File: src/rtl/cook_sequencer.sv
// cook_sequencer: microwave cook-cycle FSM with keypad entry, door interlock, power duty-cycle and beeper.
// Define COOK_SEQUENCER_QUICK_START_EN to make start in IDLE program and run a 0:30 cook.
module cook_sequencer #(
    parameter int BEEP_SECONDS = 3,
    parameter int MAX_DIGITS = 3,
    parameter int POWER_PERIOD = 10
) (
    input  logic       clk,
    input  logic       clear,
    input  logic       tick_1hz,
    input  logic       start,
    input  logic       stop,
    input  logic       closed_door,
    input  logic       key_valid,
    input  logic [3:0] key_code,
    input  logic       power_key,
    input  logic       timer_zero,
    output logic       timer_load,
    output logic [3:0] timer_data,
    output logic       timer_clear,
    output logic       timer_en,
    output logic       magnetron,
    output logic       beeper,
    output logic       lamp,
    output logic [3:0] power_level,
    output logic [2:0] state
);
    localparam int DW = $clog2(MAX_DIGITS + 1);
    localparam logic [DW-1:0] MAX_D = DW'(MAX_DIGITS);
    localparam logic [3:0] PP = 4'(POWER_PERIOD);
    localparam logic [3:0] BEEP = 4'(BEEP_SECONDS);
`ifdef COOK_SEQUENCER_QUICK_START_EN
    typedef enum logic [2:0] {IDLE = 3'd0, ENTRY = 3'd1, COOKING = 3'd2, PAUSED = 3'd3, DONE = 3'd4, QLOAD = 3'd5} state_t;
`else
    typedef enum logic [2:0] {IDLE = 3'd0, ENTRY = 3'd1, COOKING = 3'd2, PAUSED = 3'd3, DONE = 3'd4} state_t;
`endif
    state_t cur, nxt;
    logic [DW-1:0] dcount, dcount_d;
    logic [3:0] phase, phase_d, beep_cnt, beep_d, level_d, data_d;
    logic load_d, clr_d, digit_ok;

    assign digit_ok = key_valid && key_code <= 4'd9 && dcount < MAX_D && (cur == IDLE || cur == ENTRY);
    assign state = cur;
    // door term stays combinational so the magnetron drops with zero latency
    assign magnetron = closed_door && cur == COOKING && phase < power_level;
    assign lamp = !closed_door || cur == COOKING;

    always_comb begin
        nxt = cur;
        load_d = digit_ok;
        data_d = digit_ok ? key_code : 4'd0;
        clr_d = 1'b0;
        phase_d = phase;
        beep_d = beep_cnt;
        level_d = power_level;
        if ((cur == IDLE || cur == ENTRY) && power_key)
            level_d = power_level == PP ? 4'd1 : power_level + 4'd1;
        case (cur)
            IDLE: begin
                if (digit_ok) nxt = ENTRY;
`ifdef COOK_SEQUENCER_QUICK_START_EN
                else if (start && !stop && closed_door && dcount == '0) begin
                    nxt = QLOAD;
                    load_d = 1'b1;
                    data_d = 4'd3;
                end
`endif
            end
            ENTRY: begin
                if (stop) begin
                    nxt = IDLE;
                    clr_d = 1'b1;
                end else if (start && closed_door && !timer_zero) begin
                    nxt = COOKING;
                    phase_d = 4'd0;
                end
            end
            COOKING: begin
                if (tick_1hz) phase_d = phase == PP - 4'd1 ? 4'd0 : phase + 4'd1;
                if (timer_zero) begin
                    nxt = DONE;
                    beep_d = BEEP;
                end else if (!closed_door || stop) nxt = PAUSED;
            end
            PAUSED: begin
                if (stop) begin
                    nxt = IDLE;
                    clr_d = 1'b1;
                end else if (start && closed_door) nxt = COOKING;
            end
            DONE: begin
                if (!closed_door || stop || beep_cnt == 4'd0) nxt = IDLE;
                else if (tick_1hz) beep_d = beep_cnt - 4'd1;
            end
`ifdef COOK_SEQUENCER_QUICK_START_EN
            QLOAD: begin
                if (!closed_door) begin
                    nxt = IDLE;
                    clr_d = 1'b1;
                end else begin
                    nxt = COOKING;
                    load_d = 1'b1;
                    data_d = 4'd0;
                    phase_d = 4'd0;
                end
            end
`endif
            default: nxt = IDLE;
        endcase
        dcount_d = nxt == IDLE ? '0 : digit_ok ? dcount + DW'(1) : dcount;
    end

    always_ff @(posedge clk or posedge clear) begin
        if (clear) begin
            cur <= IDLE;
            dcount <= '0;
            phase <= 4'd0;
            beep_cnt <= 4'd0;
            power_level <= PP;
            timer_load <= 1'b0;
            timer_data <= 4'd0;
            timer_clear <= 1'b0;
            timer_en <= 1'b0;
            beeper <= 1'b0;
        end else begin
            cur <= nxt;
            dcount <= dcount_d;
            phase <= phase_d;
            beep_cnt <= beep_d;
            power_level <= level_d;
            timer_load <= load_d;
            timer_data <= data_d;
            timer_clear <= clr_d;
            timer_en <= nxt == COOKING;
            beeper <= nxt == DONE;
        end
    end
endmodule

File: config.mk
export PLATFORM = asap7
export DESIGN_NAME = cook_sequencer
export DESIGN_NICKNAME = d
export VERILOG_FILES = /design/src/rtl/cook_sequencer.sv
export SDC_FILE = /design/constraint.sdc
export NUM_CORES = 1
export LEC_CHECK = 0
export ABC_AREA = 1
export BUFFER_PORTS_ARGS = -buffer_cell BUFx2_ASAP7_75t_R
export CAP_MARGIN = 20
export CORE_MARGIN = 1
export CORE_UTILIZATION = 60
export CORNER = BC
export CTS_CLUSTER_DIAMETER = 25
export DETAILED_ROUTE_END_ITERATION = 12
export PLACE_DENSITY_LB_ADDON = 0.1
export SLEW_MARGIN = 20
export SYNTH_ARGS = -nofsm -noshare
export SYNTH_HDL_FRONTEND = slang
export SYNTH_SLANG_ARGS = --single-unit
File: constraint.sdc
# times in ps, capacitances in fF
create_clock -name clk -period 330 [get_ports clk]
set_input_delay 49.5 -clock clk [delete_from_list [all_inputs] [get_ports clk]]
set_output_delay 49.5 -clock clk [all_outputs]
set_load 2 [all_outputs]
## Yosys cells after proc, flatten, opt, wreduce, memory -nomap -nowiden

Cells that the tools add are included.

- Add/sub/neg operators: 4
- Order comparisons: 3
- Equality and inequality tests: 14
- Muxes and demuxes: 24
- Reduce and logical (&&, ||, !) cells: 23

Operator list:

| kind | count |
|---|---|
| $mux W4 | 9 |
| $mux W3 | 8 |
| $pmux W4 S2 | 2 |
| $pmux W3 S5 | 1 |
| $ne A2 B2 Y1 const B | 5 |
| $eq A3 B2 Y1 const B | 3 |
| $add A4 B1 Y4 const B | 2 |
| $eq A4 B4 Y1 const B | 2 |
| $logic_and A1 B1 Y1 | 8 |
| $reduce_and A4 Y1 | 2 |
| $eq A3 B3 Y1 const B | 2 |
| $logic_not A3 Y1 | 2 |
| $reduce_bool A2 Y1 | 3 |
| $le A4 B4 Y1 const B | 1 |
| $logic_not A4 Y1 | 1 |
| $logic_or A1 B1 Y1 | 4 |
| $lt A4 B4 Y1 | 1 |
| $mux W2 | 2 |
| $sub A4 B1 Y4 const B | 1 |
| $eq A3 B1 Y1 const B | 1 |
| $add A2 B1 Y2 const B | 1 |
| $logic_not A1 Y1 | 2 |
| $lt A2 B2 Y1 const B | 1 |
| $mux W1 | 2 |
| 2 further kinds | 2 |

- Flip-flop bits (word level): 25
- Input bits: 13
- Output and inout bits: 17
- Word-level logic and storage cells: 78

## Longest topological paths before layout

Gate-level depths: netlist (run 1).

- Word-level depth: 8
- Mapped depth: 9
- Mapped depth without buffers: 8

## Least setup slack after synthesis (run 1)

Ideal clock, no wire load.

- Path type: reg-to-output
- Start point: register power_level[0]
- End point: output magnetron
- Arrival time: 123.7 ps
- Data required time: 280.5 ps
- Setup slack: 156.8 ps
- Stages on the path, launching flop included: 6
- Buffers on the path: 0
- Cells stage by stage: DFFASRHQNx1 > INVx1 > NAND2x1 > MAJx2 > AO21x1 > AOI21x1

- Cells in the longest elaborated chain, start to end: 2

Ends and longest elaborated chain:

| what | RTL line | source |
|---|---|---|
| start: declaration | 25 | `output logic [3:0] power_level,` |
| start signal: assignment | 130 | `power_level <= level_d;` |
| $lt A4 B4 Y1 | 45 | `assign magnetron = closed_door && cur == COOKING && phase < power_level;` |
| $logic_and A1 B1 Y1 | 45 |  |
| end: declaration | 22 | `output logic magnetron,` |

No other way between the ends.

## Worst setup path in the final report (run 1)

- Start point: register cur[0], in the netlist state[0]
- End point: output magnetron

- Cells in the longest elaborated chain, start to end: 3

Ends and longest elaborated chain:

| what | RTL line | source |
|---|---|---|
| start: declaration | 37 | `state_t cur, nxt;` |
| start signal: assignment | 126 | `cur <= nxt;` |
| $eq A3 B2 Y1 | 45 |  |
| $logic_and A1 B1 Y1 (2 in a row) | 45 |  |

No other way between the ends.

==> results of run 1 <==
## cell usage after synthesis (3+ instances only)
library cell | number | area (sq um)
AOI21x1 | 10 | 1.17
DFFASRHQNx1 | 24 | 9.10
NAND2x2 | 6 | 0.875
OAI21x1 | 13 | 1.52
NAND3x1 | 7 | 1.12
NOR2x2 | 3 | 0.437
NOR2x1 | 13 | 1.14
NAND2x1 | 20 | 1.75
OA21x2 | 5 | 0.510
AO21x1 | 4 | 0.350
AND2x2 | 7 | 0.612
AND3x1 | 6 | 0.525
INVx1 | 33 | 1.44
XOR2x2 | 6 | 0.962
## worst reg2reg max path: cells and delay by family (launching register included)
kind	cells	stage delay, ps
buffers and inverters	1	20
and+or+nand+nor	3	64
DFF	1	87
AOI/OAI and AO/OA	1	32
## layout by cell type, fill, tap and decap left out, drive strengths merged
cell type and instances:
AND4 2, OA21 5, NOR2 16, NAND2 26
OR3 1, OR4 1, DFFASRHQN 24, BUF 32
OR2 1, AND2 7, AO21 4, AND3 6
XOR2 6, MAJ 1, TIEHI 24, AOI21 10
AO32 1, NAND3 8, OAI22 1, OAI21 13
AOI22 1, INV 39
## cell type report
cell class,instances,area [sq um]
Multi-Input combinational cell,110,12.3
Fill cell,215,11.0
Sequential cell,24,9.10
Timing Repair Buffer,29,2.11
Inverter,38,2.03
Tap cell,46,1.34
Tie cell,24,1.05
Clock buffer,3,0.219
Clock inverter,1,0.0729
## sequential cells by signal (all words and copies together) (netlist names), 2 cells and up
signal and cells:
power_level 4, timer_data 4, beep_cnt 4, state 2
phase 4, dcount 2
## report_power, final
| part | internal, uW | switching, uW | total, uW |
|---|---|---|---|
| sequential | 113 | 31.8 | 145 |
| combinational | 82.4 | 96.9 | 179 |
| clock | 14.3 | 34.6 | 48.8 |
| total | 210 | 163 | 373 |
## per-stage QoR
step	cell area [sq um]	setup WS (ps)	power, uW	cells
global placement	27.9	111	323	271
global route	28.2	58.4	387	275
detailed placement	27.9	109	327	271
finish	28.2	64.2	373	275
CTS	28.2	63.2	375	275
floorplan	25.2	157	296	200
## final timing paths
| check | endpoint | cells past startpoint |
|---|---|---|
| setup reg to reg | beep_cnt[1] | 5 |
| setup / recovery | magnetron | 4 |
| min in group asynchronous | timer_data[0] | 2 |
| hold reg to reg | beep_cnt[3] | 1 |
| hold / removal | timer_data[0] | 2 |
| max in group asynchronous | power_level[3] | 2 |
## per-layer routing
metal / wire (um) / share of wire (%) / GRT usage [%] / up-vias
M7: 0 / 0 / 0 / -
M6: 0 / 0 / 0 / 0
M5: 25 / 6.4 / 3.18 / 0
M4: 30 / 7.7 / 1.69 / 22
M3: 199 / 51 / 15.6 / 82
M2: 136 / 35 / 15.9 / 844
M1: - / - / - / 628
## cell families after synthesis
logic type	Yosys count	share of synthesized area, %
AND/OR/NAND/NOR	68	29.9
flip-flops	24	37.6
buffers and inverters	42	11.5
other	1	0.181
adder cells (fa/ha/maj)	1	0.542
XOR/XNOR	6	3.98
AO/OA/AOI/OAI	35	16.3
==> impl_metrics.ini, run 1 <==
[detailed_routing]
route.vias.total = 1576
finalWirelength_um = 392
drt-initial-drc-count = 28
via_per_inst = 5.73
post_drt_wl_per_cell_um = 1.43
post_route_drc = 0
firstDrtPassIters = 2
ant_nets = 0

[setup_path]
worstPathRequired_ps = 281
critical-path-top-delay-family = flip-flops
path_max_fanout = 6
timing.critical_path.slowest_cell_delay_ps = 87
critical_path.cell_chain = NAND3x2 -> OR2x2 -> AOI21x1 -> BUFx2
startpoint_types = register
r2r_slack_ps = 114
worstPathArrival_ps = 216
standard_cell_with_the_maximum_stage_delay_on_the_critical_path = DFFASRHQNx1
crit_start = state[0]
critical_path_class = register to output pin
r2r_start = state[0]
critical_path.n_buffers_inverters = 1
timing.critical_path.to_type = output pin

[die]
die_h_um = 8.35
boundaryPins = 30
initial_core_util_pct = 61.6
core-area_sq_um = 39.2
fp.dieW_um = 8.35
fp.dieArea_sq_um = 69.7
placement_row_count = 23

[sta]
finalCriticalPeriod_ps = 266
slew_viol_final = 0
totalNegativeSetupSlack_ps = 0
finalHoldViolCount = 0
timing.final.crit_share_pct = 80.6
final-setup-viol-count = 0
fin_worst_hold_slack_ps = 19.9
maxSlewHeadroom_pct = 53.1
timing.clock.skew_ps = 3.60
rsz0062_at_grt = false
tightestPinTransition_ps = 150
clock.fmax_mhz = 3760

[place]
port_buffer_count = 29
dpl.hpwl_um = 328
weighted_congestion_reported_at_the_end_of_routability_driven_placement = 0.508

[min_path]
min_path_type = input port to register
hold_start = key_code[0]

[clock_tree]
number_of_sinks_handled_by_clock_tree_synthesis = 24
cts_tree = built
numCtsBuffers = 3
holdBufCountCts = 0
clkTransAtPathRegs_ps = 31
clock_tree.htree_level_count = 1
postCtsResizedCells = 0
max-clock-path-buffers = 2
cts.root.buffer_cell = BUFx2
clkLatencyLatePin_ps = 37
cts_setup_buffers = 0

[synthesis]
synth.ff_latch_count = 24
synth_area_sq_um = 24.2
synth_async_sr_flop_share_pct = 100
synth_cell_type_count = 30
synth.yosys.seq_area_share_pct = 37.6
dominantRegCellSynth = DFFASRHQNx1
synthesis.yosys.warnings = 1
syn_avg_cell_area_sq_um = 0.137
synth_cells = 177

[layout]
final_core_util_pct = 71.9
layout-drive-gt1-share_pct = 29.7
syn_to_final_growth_pct = 16.6
num-nets-final = 243
antennaDiodeCount = 0

[global_routing]
grt_overflow = 0
first_global_vias = 1544
globalRouteTotalUtil_pct = 7.43
pin_count_of_the_biggest_net_entering_global_routing = 25
grt_pass1_wl_um = 654

[power]
cellLeakagePower_uw = 0.0142
power-per-cell-area_nw_per_um2 = 13200
max_rail_drop_vdd_mv = 4.21

[status]
status = completed

[job]
max_cap_viol_count = 0
No activity file was read; power rests on OpenSTA's default activity.
==> run 2: changes to the inputs <==
--- a/config.mk
+++ b/config.mk
@@ -9,7 +9,7 @@
 export BUFFER_PORTS_ARGS = -buffer_cell BUFx2_ASAP7_75t_R
 export CAP_MARGIN = 20
 export CORE_MARGIN = 1
-export CORE_UTILIZATION = 60
+export CORE_UTILIZATION = 57
 export CORNER = BC
 export CTS_CLUSTER_DIAMETER = 25
 export DETAILED_ROUTE_END_ITERATION = 12
==> constraint.sdc (replaced) <==
# times in ps, capacitances in fF
create_clock -name clk -period 270 [get_ports clk]
set_input_delay 40.5 -clock clk [delete_from_list [all_inputs] [get_ports clk]]
set_output_delay 40.5 -clock clk [all_outputs]
set_load 2 [all_outputs]
==> impl_metrics.ini, run 2 (synthesis gave the netlist of run 1 again) <==
[global_routing]
first_global_vias = 1537
grt_overflow = 0
pin_count_of_the_biggest_net_entering_global_routing = 18
globalRouteTotalUtil_pct = 7.69
grt_pass1_wl_um = 695

[die]
core-area_sq_um = 40.2
placement_row_count = 23
initial_core_util_pct = 60.1
die_h_um = 8.51
fp.dieW_um = 8.51
boundaryPins = 30
fp.dieArea_sq_um = 72.5

[power]
max_rail_drop_vdd_mv = 4.61
seqPwrFrac_pct = 37.9
cellLeakagePower_uw = 0.0143
internal-power_uw = 271
share_clk_of_total_power_pct = 15.6
p_comb_share_pct = 46.6
power.share.switching_pct = 42.4
power-per-cell-area_nw_per_um2 = 16600
switchingPower_uw = 200

[layout]
num-nets-final = 244
antennaDiodeCount = 0
syn_to_final_growth_pct = 17.4
n_fill_cell = 237
layout-drive-gt1-share_pct = 30.0
final_common_cell = INVx1
mostFrequentLayoutCells = 33 x INVx1, 32 x BUFx2, 24 x DFFASRHQNx1, 24 x TIEHIx1, 20 x NAND2x1
final_area_sq_um = 28.4

[sta]
clock.fmax_mhz = 3900
totalNegativeSetupSlack_ps = 0
tightestPinTransition_ps = 104
finalCriticalPeriod_ps = 256
final-setup-viol-count = 0
rsz0062_at_grt = false
fin_worst_hold_slack_ps = 10.2
timing.clock.skew_ps = 2.99
maxSlewHeadroom_pct = 67.5
timing.final.crit_share_pct = 94.9
finalHoldViolCount = 0
slew_viol_final = 0

[detailed_routing]
ant_nets = 0
finalWirelength_um = 403
drt-m2-wl_um = 156
post_route_drc = 0
route.vias.total = 1579
wl_m4_um = 34
firstDrtPassIters = 2
post_drt_wl_per_cell_um = 1.46
via_per_inst = 5.72
m3RoutedLength_um = 204
drt-initial-drc-count = 28

[setup_path]
path_max_fanout = 6
critical_path_class = register to output pin
worstPathRequired_ps = 230
startpoint_types = register
worstPathArrival_ps = 216
timing.critical_path.to_type = output pin

[status]
status = completed

[place]
postPlaceCellArea_sq_um = 28.0
weighted_congestion_reported_at_the_end_of_routability_driven_placement = 0.514
dpl.hpwl_um = 345
port_buffer_count = 29

[clock_tree]
cts_setup_buffers = 0
holdBufCountCts = 0
number_of_sinks_handled_by_clock_tree_synthesis = 24
cts_tree = built
clock_tree.htree_level_count = 1
cts.root.buffer_cell = BUFx2
clkTransAtPathRegs_ps = 30
postCtsResizedCells = 0
max-clock-path-buffers = 2
clkLatencyLatePin_ps = 36
numCtsBuffers = 3

[job]
max_cap_viol_count = 0

[min_path]
min_path_type = input port to asynchronous set/reset pin
==> run 2: path summary, 6_finish.rpt <==
path                       cells after the start         from  slack, ps        endpoint
setup / recovery                               4     state[0]         14       magnetron
hold / removal                                 2        clear         10  power_level[2]
setup reg to reg                               5     state[0]         56     beep_cnt[0]
hold reg to reg                                1  beep_cnt[3]         42     beep_cnt[3]
max in group asynchronous                      3        clear        209        state[1]
min in group clk                               2  key_code[0]         12   timer_data[0]
==> run 2: final cells by class <==
| class | instances | area [sq um] | area share (%) |
|---|---|---|---|
| clock buffer | 4 | 0.394 | 1.39 |
| tie | 24 | 1.05 | 3.70 |
| sequential | 24 | 9.10 | 32.0 |
| multi-input combinational | 110 | 12.3 | 43.2 |
| timing repair buffer | 30 | 2.20 | 7.76 |
| inverter | 38 | 2.03 | 7.14 |
| tap | 46 | 1.34 | 4.73 |
==> run 2: power groups by stage <==
stage | clock, uW | sequential (uW) | combinational, uW
final | 73.4 | 179 | 220
after global routing | 76.6 | 182 | 229
after CTS | 74.7 | 179 | 220
after detailed placement | 0 | 182 | 220
after global placement | 0 | 181 | 215
after floorplan | 0 | 170 | 191
==> run 2: worst max-delay path, cell delays in order, from the launching register on <==
cell and delay, ps:
DFFASRHQNx1 87, NAND3x2 44, OR2x2 24, AOI21x1 6
BUFx2 16
==> run 2: through the flow <==
| stage | power (uW) | util (%) | setup slack [ps] | std cells |
|---|---|---|---|---|
| after floorplan | 362 | - | 101 | 200 |
| after global placement | 396 | 69.6 | 58.7 | 272 |
| final | 472 | 70.5 | 13.8 | 276 |
| after detailed placement | 402 | 69.6 | 57.2 | 272 |
| after CTS | 474 | 70.5 | 13.1 | 276 |
| after global routing | 487 | 70.5 | 8.12 | 276 |
==> run 2: per-layer routing <==
layer  track usage, %  share of wire [%]  vias to the layer above
M1                  -                  -                      629
M2               17.8                 39                      863
M6                  0                  0                        0
M5               1.38                1.7                        0
M3               16.2                 51                       77
M4               1.85                8.4                       10
M7                  0                  0                        -
==> run 3: changes to the inputs <==
--- a/config.mk
+++ b/config.mk
@@ -11,9 +11,9 @@
 export CORE_MARGIN = 1
 export CORE_UTILIZATION = 57
 export CORNER = BC
-export CTS_CLUSTER_DIAMETER = 25
 export DETAILED_ROUTE_END_ITERATION = 12
-export PLACE_DENSITY_LB_ADDON = 0.1
+export HOLD_SLACK_MARGIN = 15.0
+export PLACE_DENSITY = 0.79
 export SLEW_MARGIN = 20
 export SYNTH_ARGS = -nofsm -noshare
 export SYNTH_HDL_FRONTEND = slang
==> impl_metrics.ini, run 3 (synthesis gave the netlist of run 1 again) <==
[power]
power-per-cell-area_nw_per_um2 = 16400
total_power_uw = 472
switchingPower_uw = 200
power.share.switching_pct = 42.3
max_rail_drop_vdd_mv = 4.73
seqPwrFrac_pct = 37.4
cellLeakagePower_uw = 0.0147
p_comb_share_pct = 47.3
share_clk_of_total_power_pct = 15.2
internal-power_uw = 272

[sta]
maxSlewHeadroom_pct = 68.6
fin_worst_hold_slack_ps = 18.9
slew_viol_final = 0
finalCriticalPeriod_ps = 244
finalHoldViolCount = 0
clock.fmax_mhz = 4090
timing.clock.skew_ps = 3.38
final-setup-viol-count = 0
timing.final.crit_share_pct = 90.5
tightestPinTransition_ps = 100
rsz0062_at_grt = false
totalNegativeSetupSlack_ps = 0

[detailed_routing]
route.vias.total = 1603
firstDrtPassIters = 2
via_per_inst = 5.68
finalWirelength_um = 419
ant_nets = 0
post_route_drc = 0
post_drt_wl_per_cell_um = 1.49
drt-initial-drc-count = 24

[status]
status = completed

[setup_path]
worstPathArrival_ps = 204
critical_path.endpoint = magnetron
critical_path_class = register to output pin
r2r_slack_ps = 60
worstPathRequired_ps = 230
timing.reg2reg.worst_path_depth = 7
startpoint_types = register
r2r_start = state[1]
timing.critical_path.to_type = output pin
path_max_fanout = 8
crit_start = beeper
r2r_end = phase[0]

[layout]
n_fill_cell = 218
final_common_cell = BUFx2
num-nets-final = 250
final_core_util_pct = 71.7
syn_to_final_growth_pct = 19.2
antennaDiodeCount = 0
final_area_sq_um = 28.8
mostFrequentLayoutCells = 37 x BUFx2, 33 x INVx1, 24 x DFFASRHQNx1, 24 x TIEHIx1, 20 x NAND2x1
layout-drive-gt1-share_pct = 31.8

[min_path]
hold_start = stop
min_path_type = input port to register
timing.hold.worst_path_depth = 2

[clock_tree]
clkLatencyLatePin_ps = 36
cts_tree = built
clock_tree.htree_level_count = 1
clkTransAtPathRegs_ps = 29
number_of_sinks_handled_by_clock_tree_synthesis = 24
cts.root.buffer_cell = BUFx2
numCtsBuffers = 3
max-clock-path-buffers = 2
cts_setup_buffers = 0

[global_routing]
globalRouteTotalUtil_pct = 7.50
grt_overflow = 0
pin_count_of_the_biggest_net_entering_global_routing = 18
grt_pass1_wl_um = 667
first_global_vias = 1517

[place]
weighted_congestion_reported_at_the_end_of_routability_driven_placement = 0.510
port_buffer_count = 29
postPlaceCellArea_sq_um = 28.1
dpl.hpwl_um = 348

[die]
core-area_sq_um = 40.2
fp.dieW_um = 8.51
initial_core_util_pct = 60.1
boundaryPins = 30
die_h_um = 8.51
placement_row_count = 23
fp.dieArea_sq_um = 72.5

[job]
max_cap_viol_count = 0
-- run 3: critical path, stage by stage (launching register included) --
cell,delay [ps]
DFFASRHQNx1,82
NAND3x2,39
OR2x2,23
AOI21x1,6
BUFx2,16
-- run 3: layout make-up --
type / instances / area, sq um / area share, %
multi-input combinational: 110 / 12.3 / 42.6
sequential: 24 / 9.10 / 31.5
timing repair buffer: 36 / 2.65 / 9.20
inverter: 38 / 2.03 / 7.03
tap: 46 / 1.34 / 4.65
tie: 24 / 1.05 / 3.64
clock buffer: 4 / 0.394 / 1.37
-- run 3: worst min path at each step --
stage	to
finish	timer_clear
global route	timer_clear
CTS	timer_clear
detailed placement	beep_cnt[3]
global placement	beep_cnt[3]
floorplan	beep_cnt[3]
-- run 3: layer usage --
layer | global-route usage [%] | wire (um) | up-vias
M3 | 15.7 | 208 | 72
M5 | 2.31 | 13 | 0
M1 | - | - | 641
M4 | 2.26 | 40 | 13
M2 | 16.2 | 157 | 877
M6 | 0 | 0 | 0
M7 | 0 | 0 | -
-- run 3: power groups by stage --
stage | logic (uW) | registers, uW | clock network [uW]
2_1_floorplan | 191 | 170 | 0
3_3_place_gp | 218 | 178 | 0
3_5_place_dp | 221 | 180 | 0
4_1_cts | 223 | 176 | 73.8
5_1_grt | 233 | 179 | 76.4
6_report | 223 | 177 | 72.0
-- run 3: timing repair --
item	in CTS	in global routing
endpoints found under the hold margin	9	0
resized for setup	0	0
hold buffers	5	0
-- run 3: through the flow --
step                worst slack, ps  instances
floorplan                       101        200
global placement               67.1        273
detailed placement             65.1        273
CTS                            23.7        282
global route                   20.0        282
finish                         25.7        282
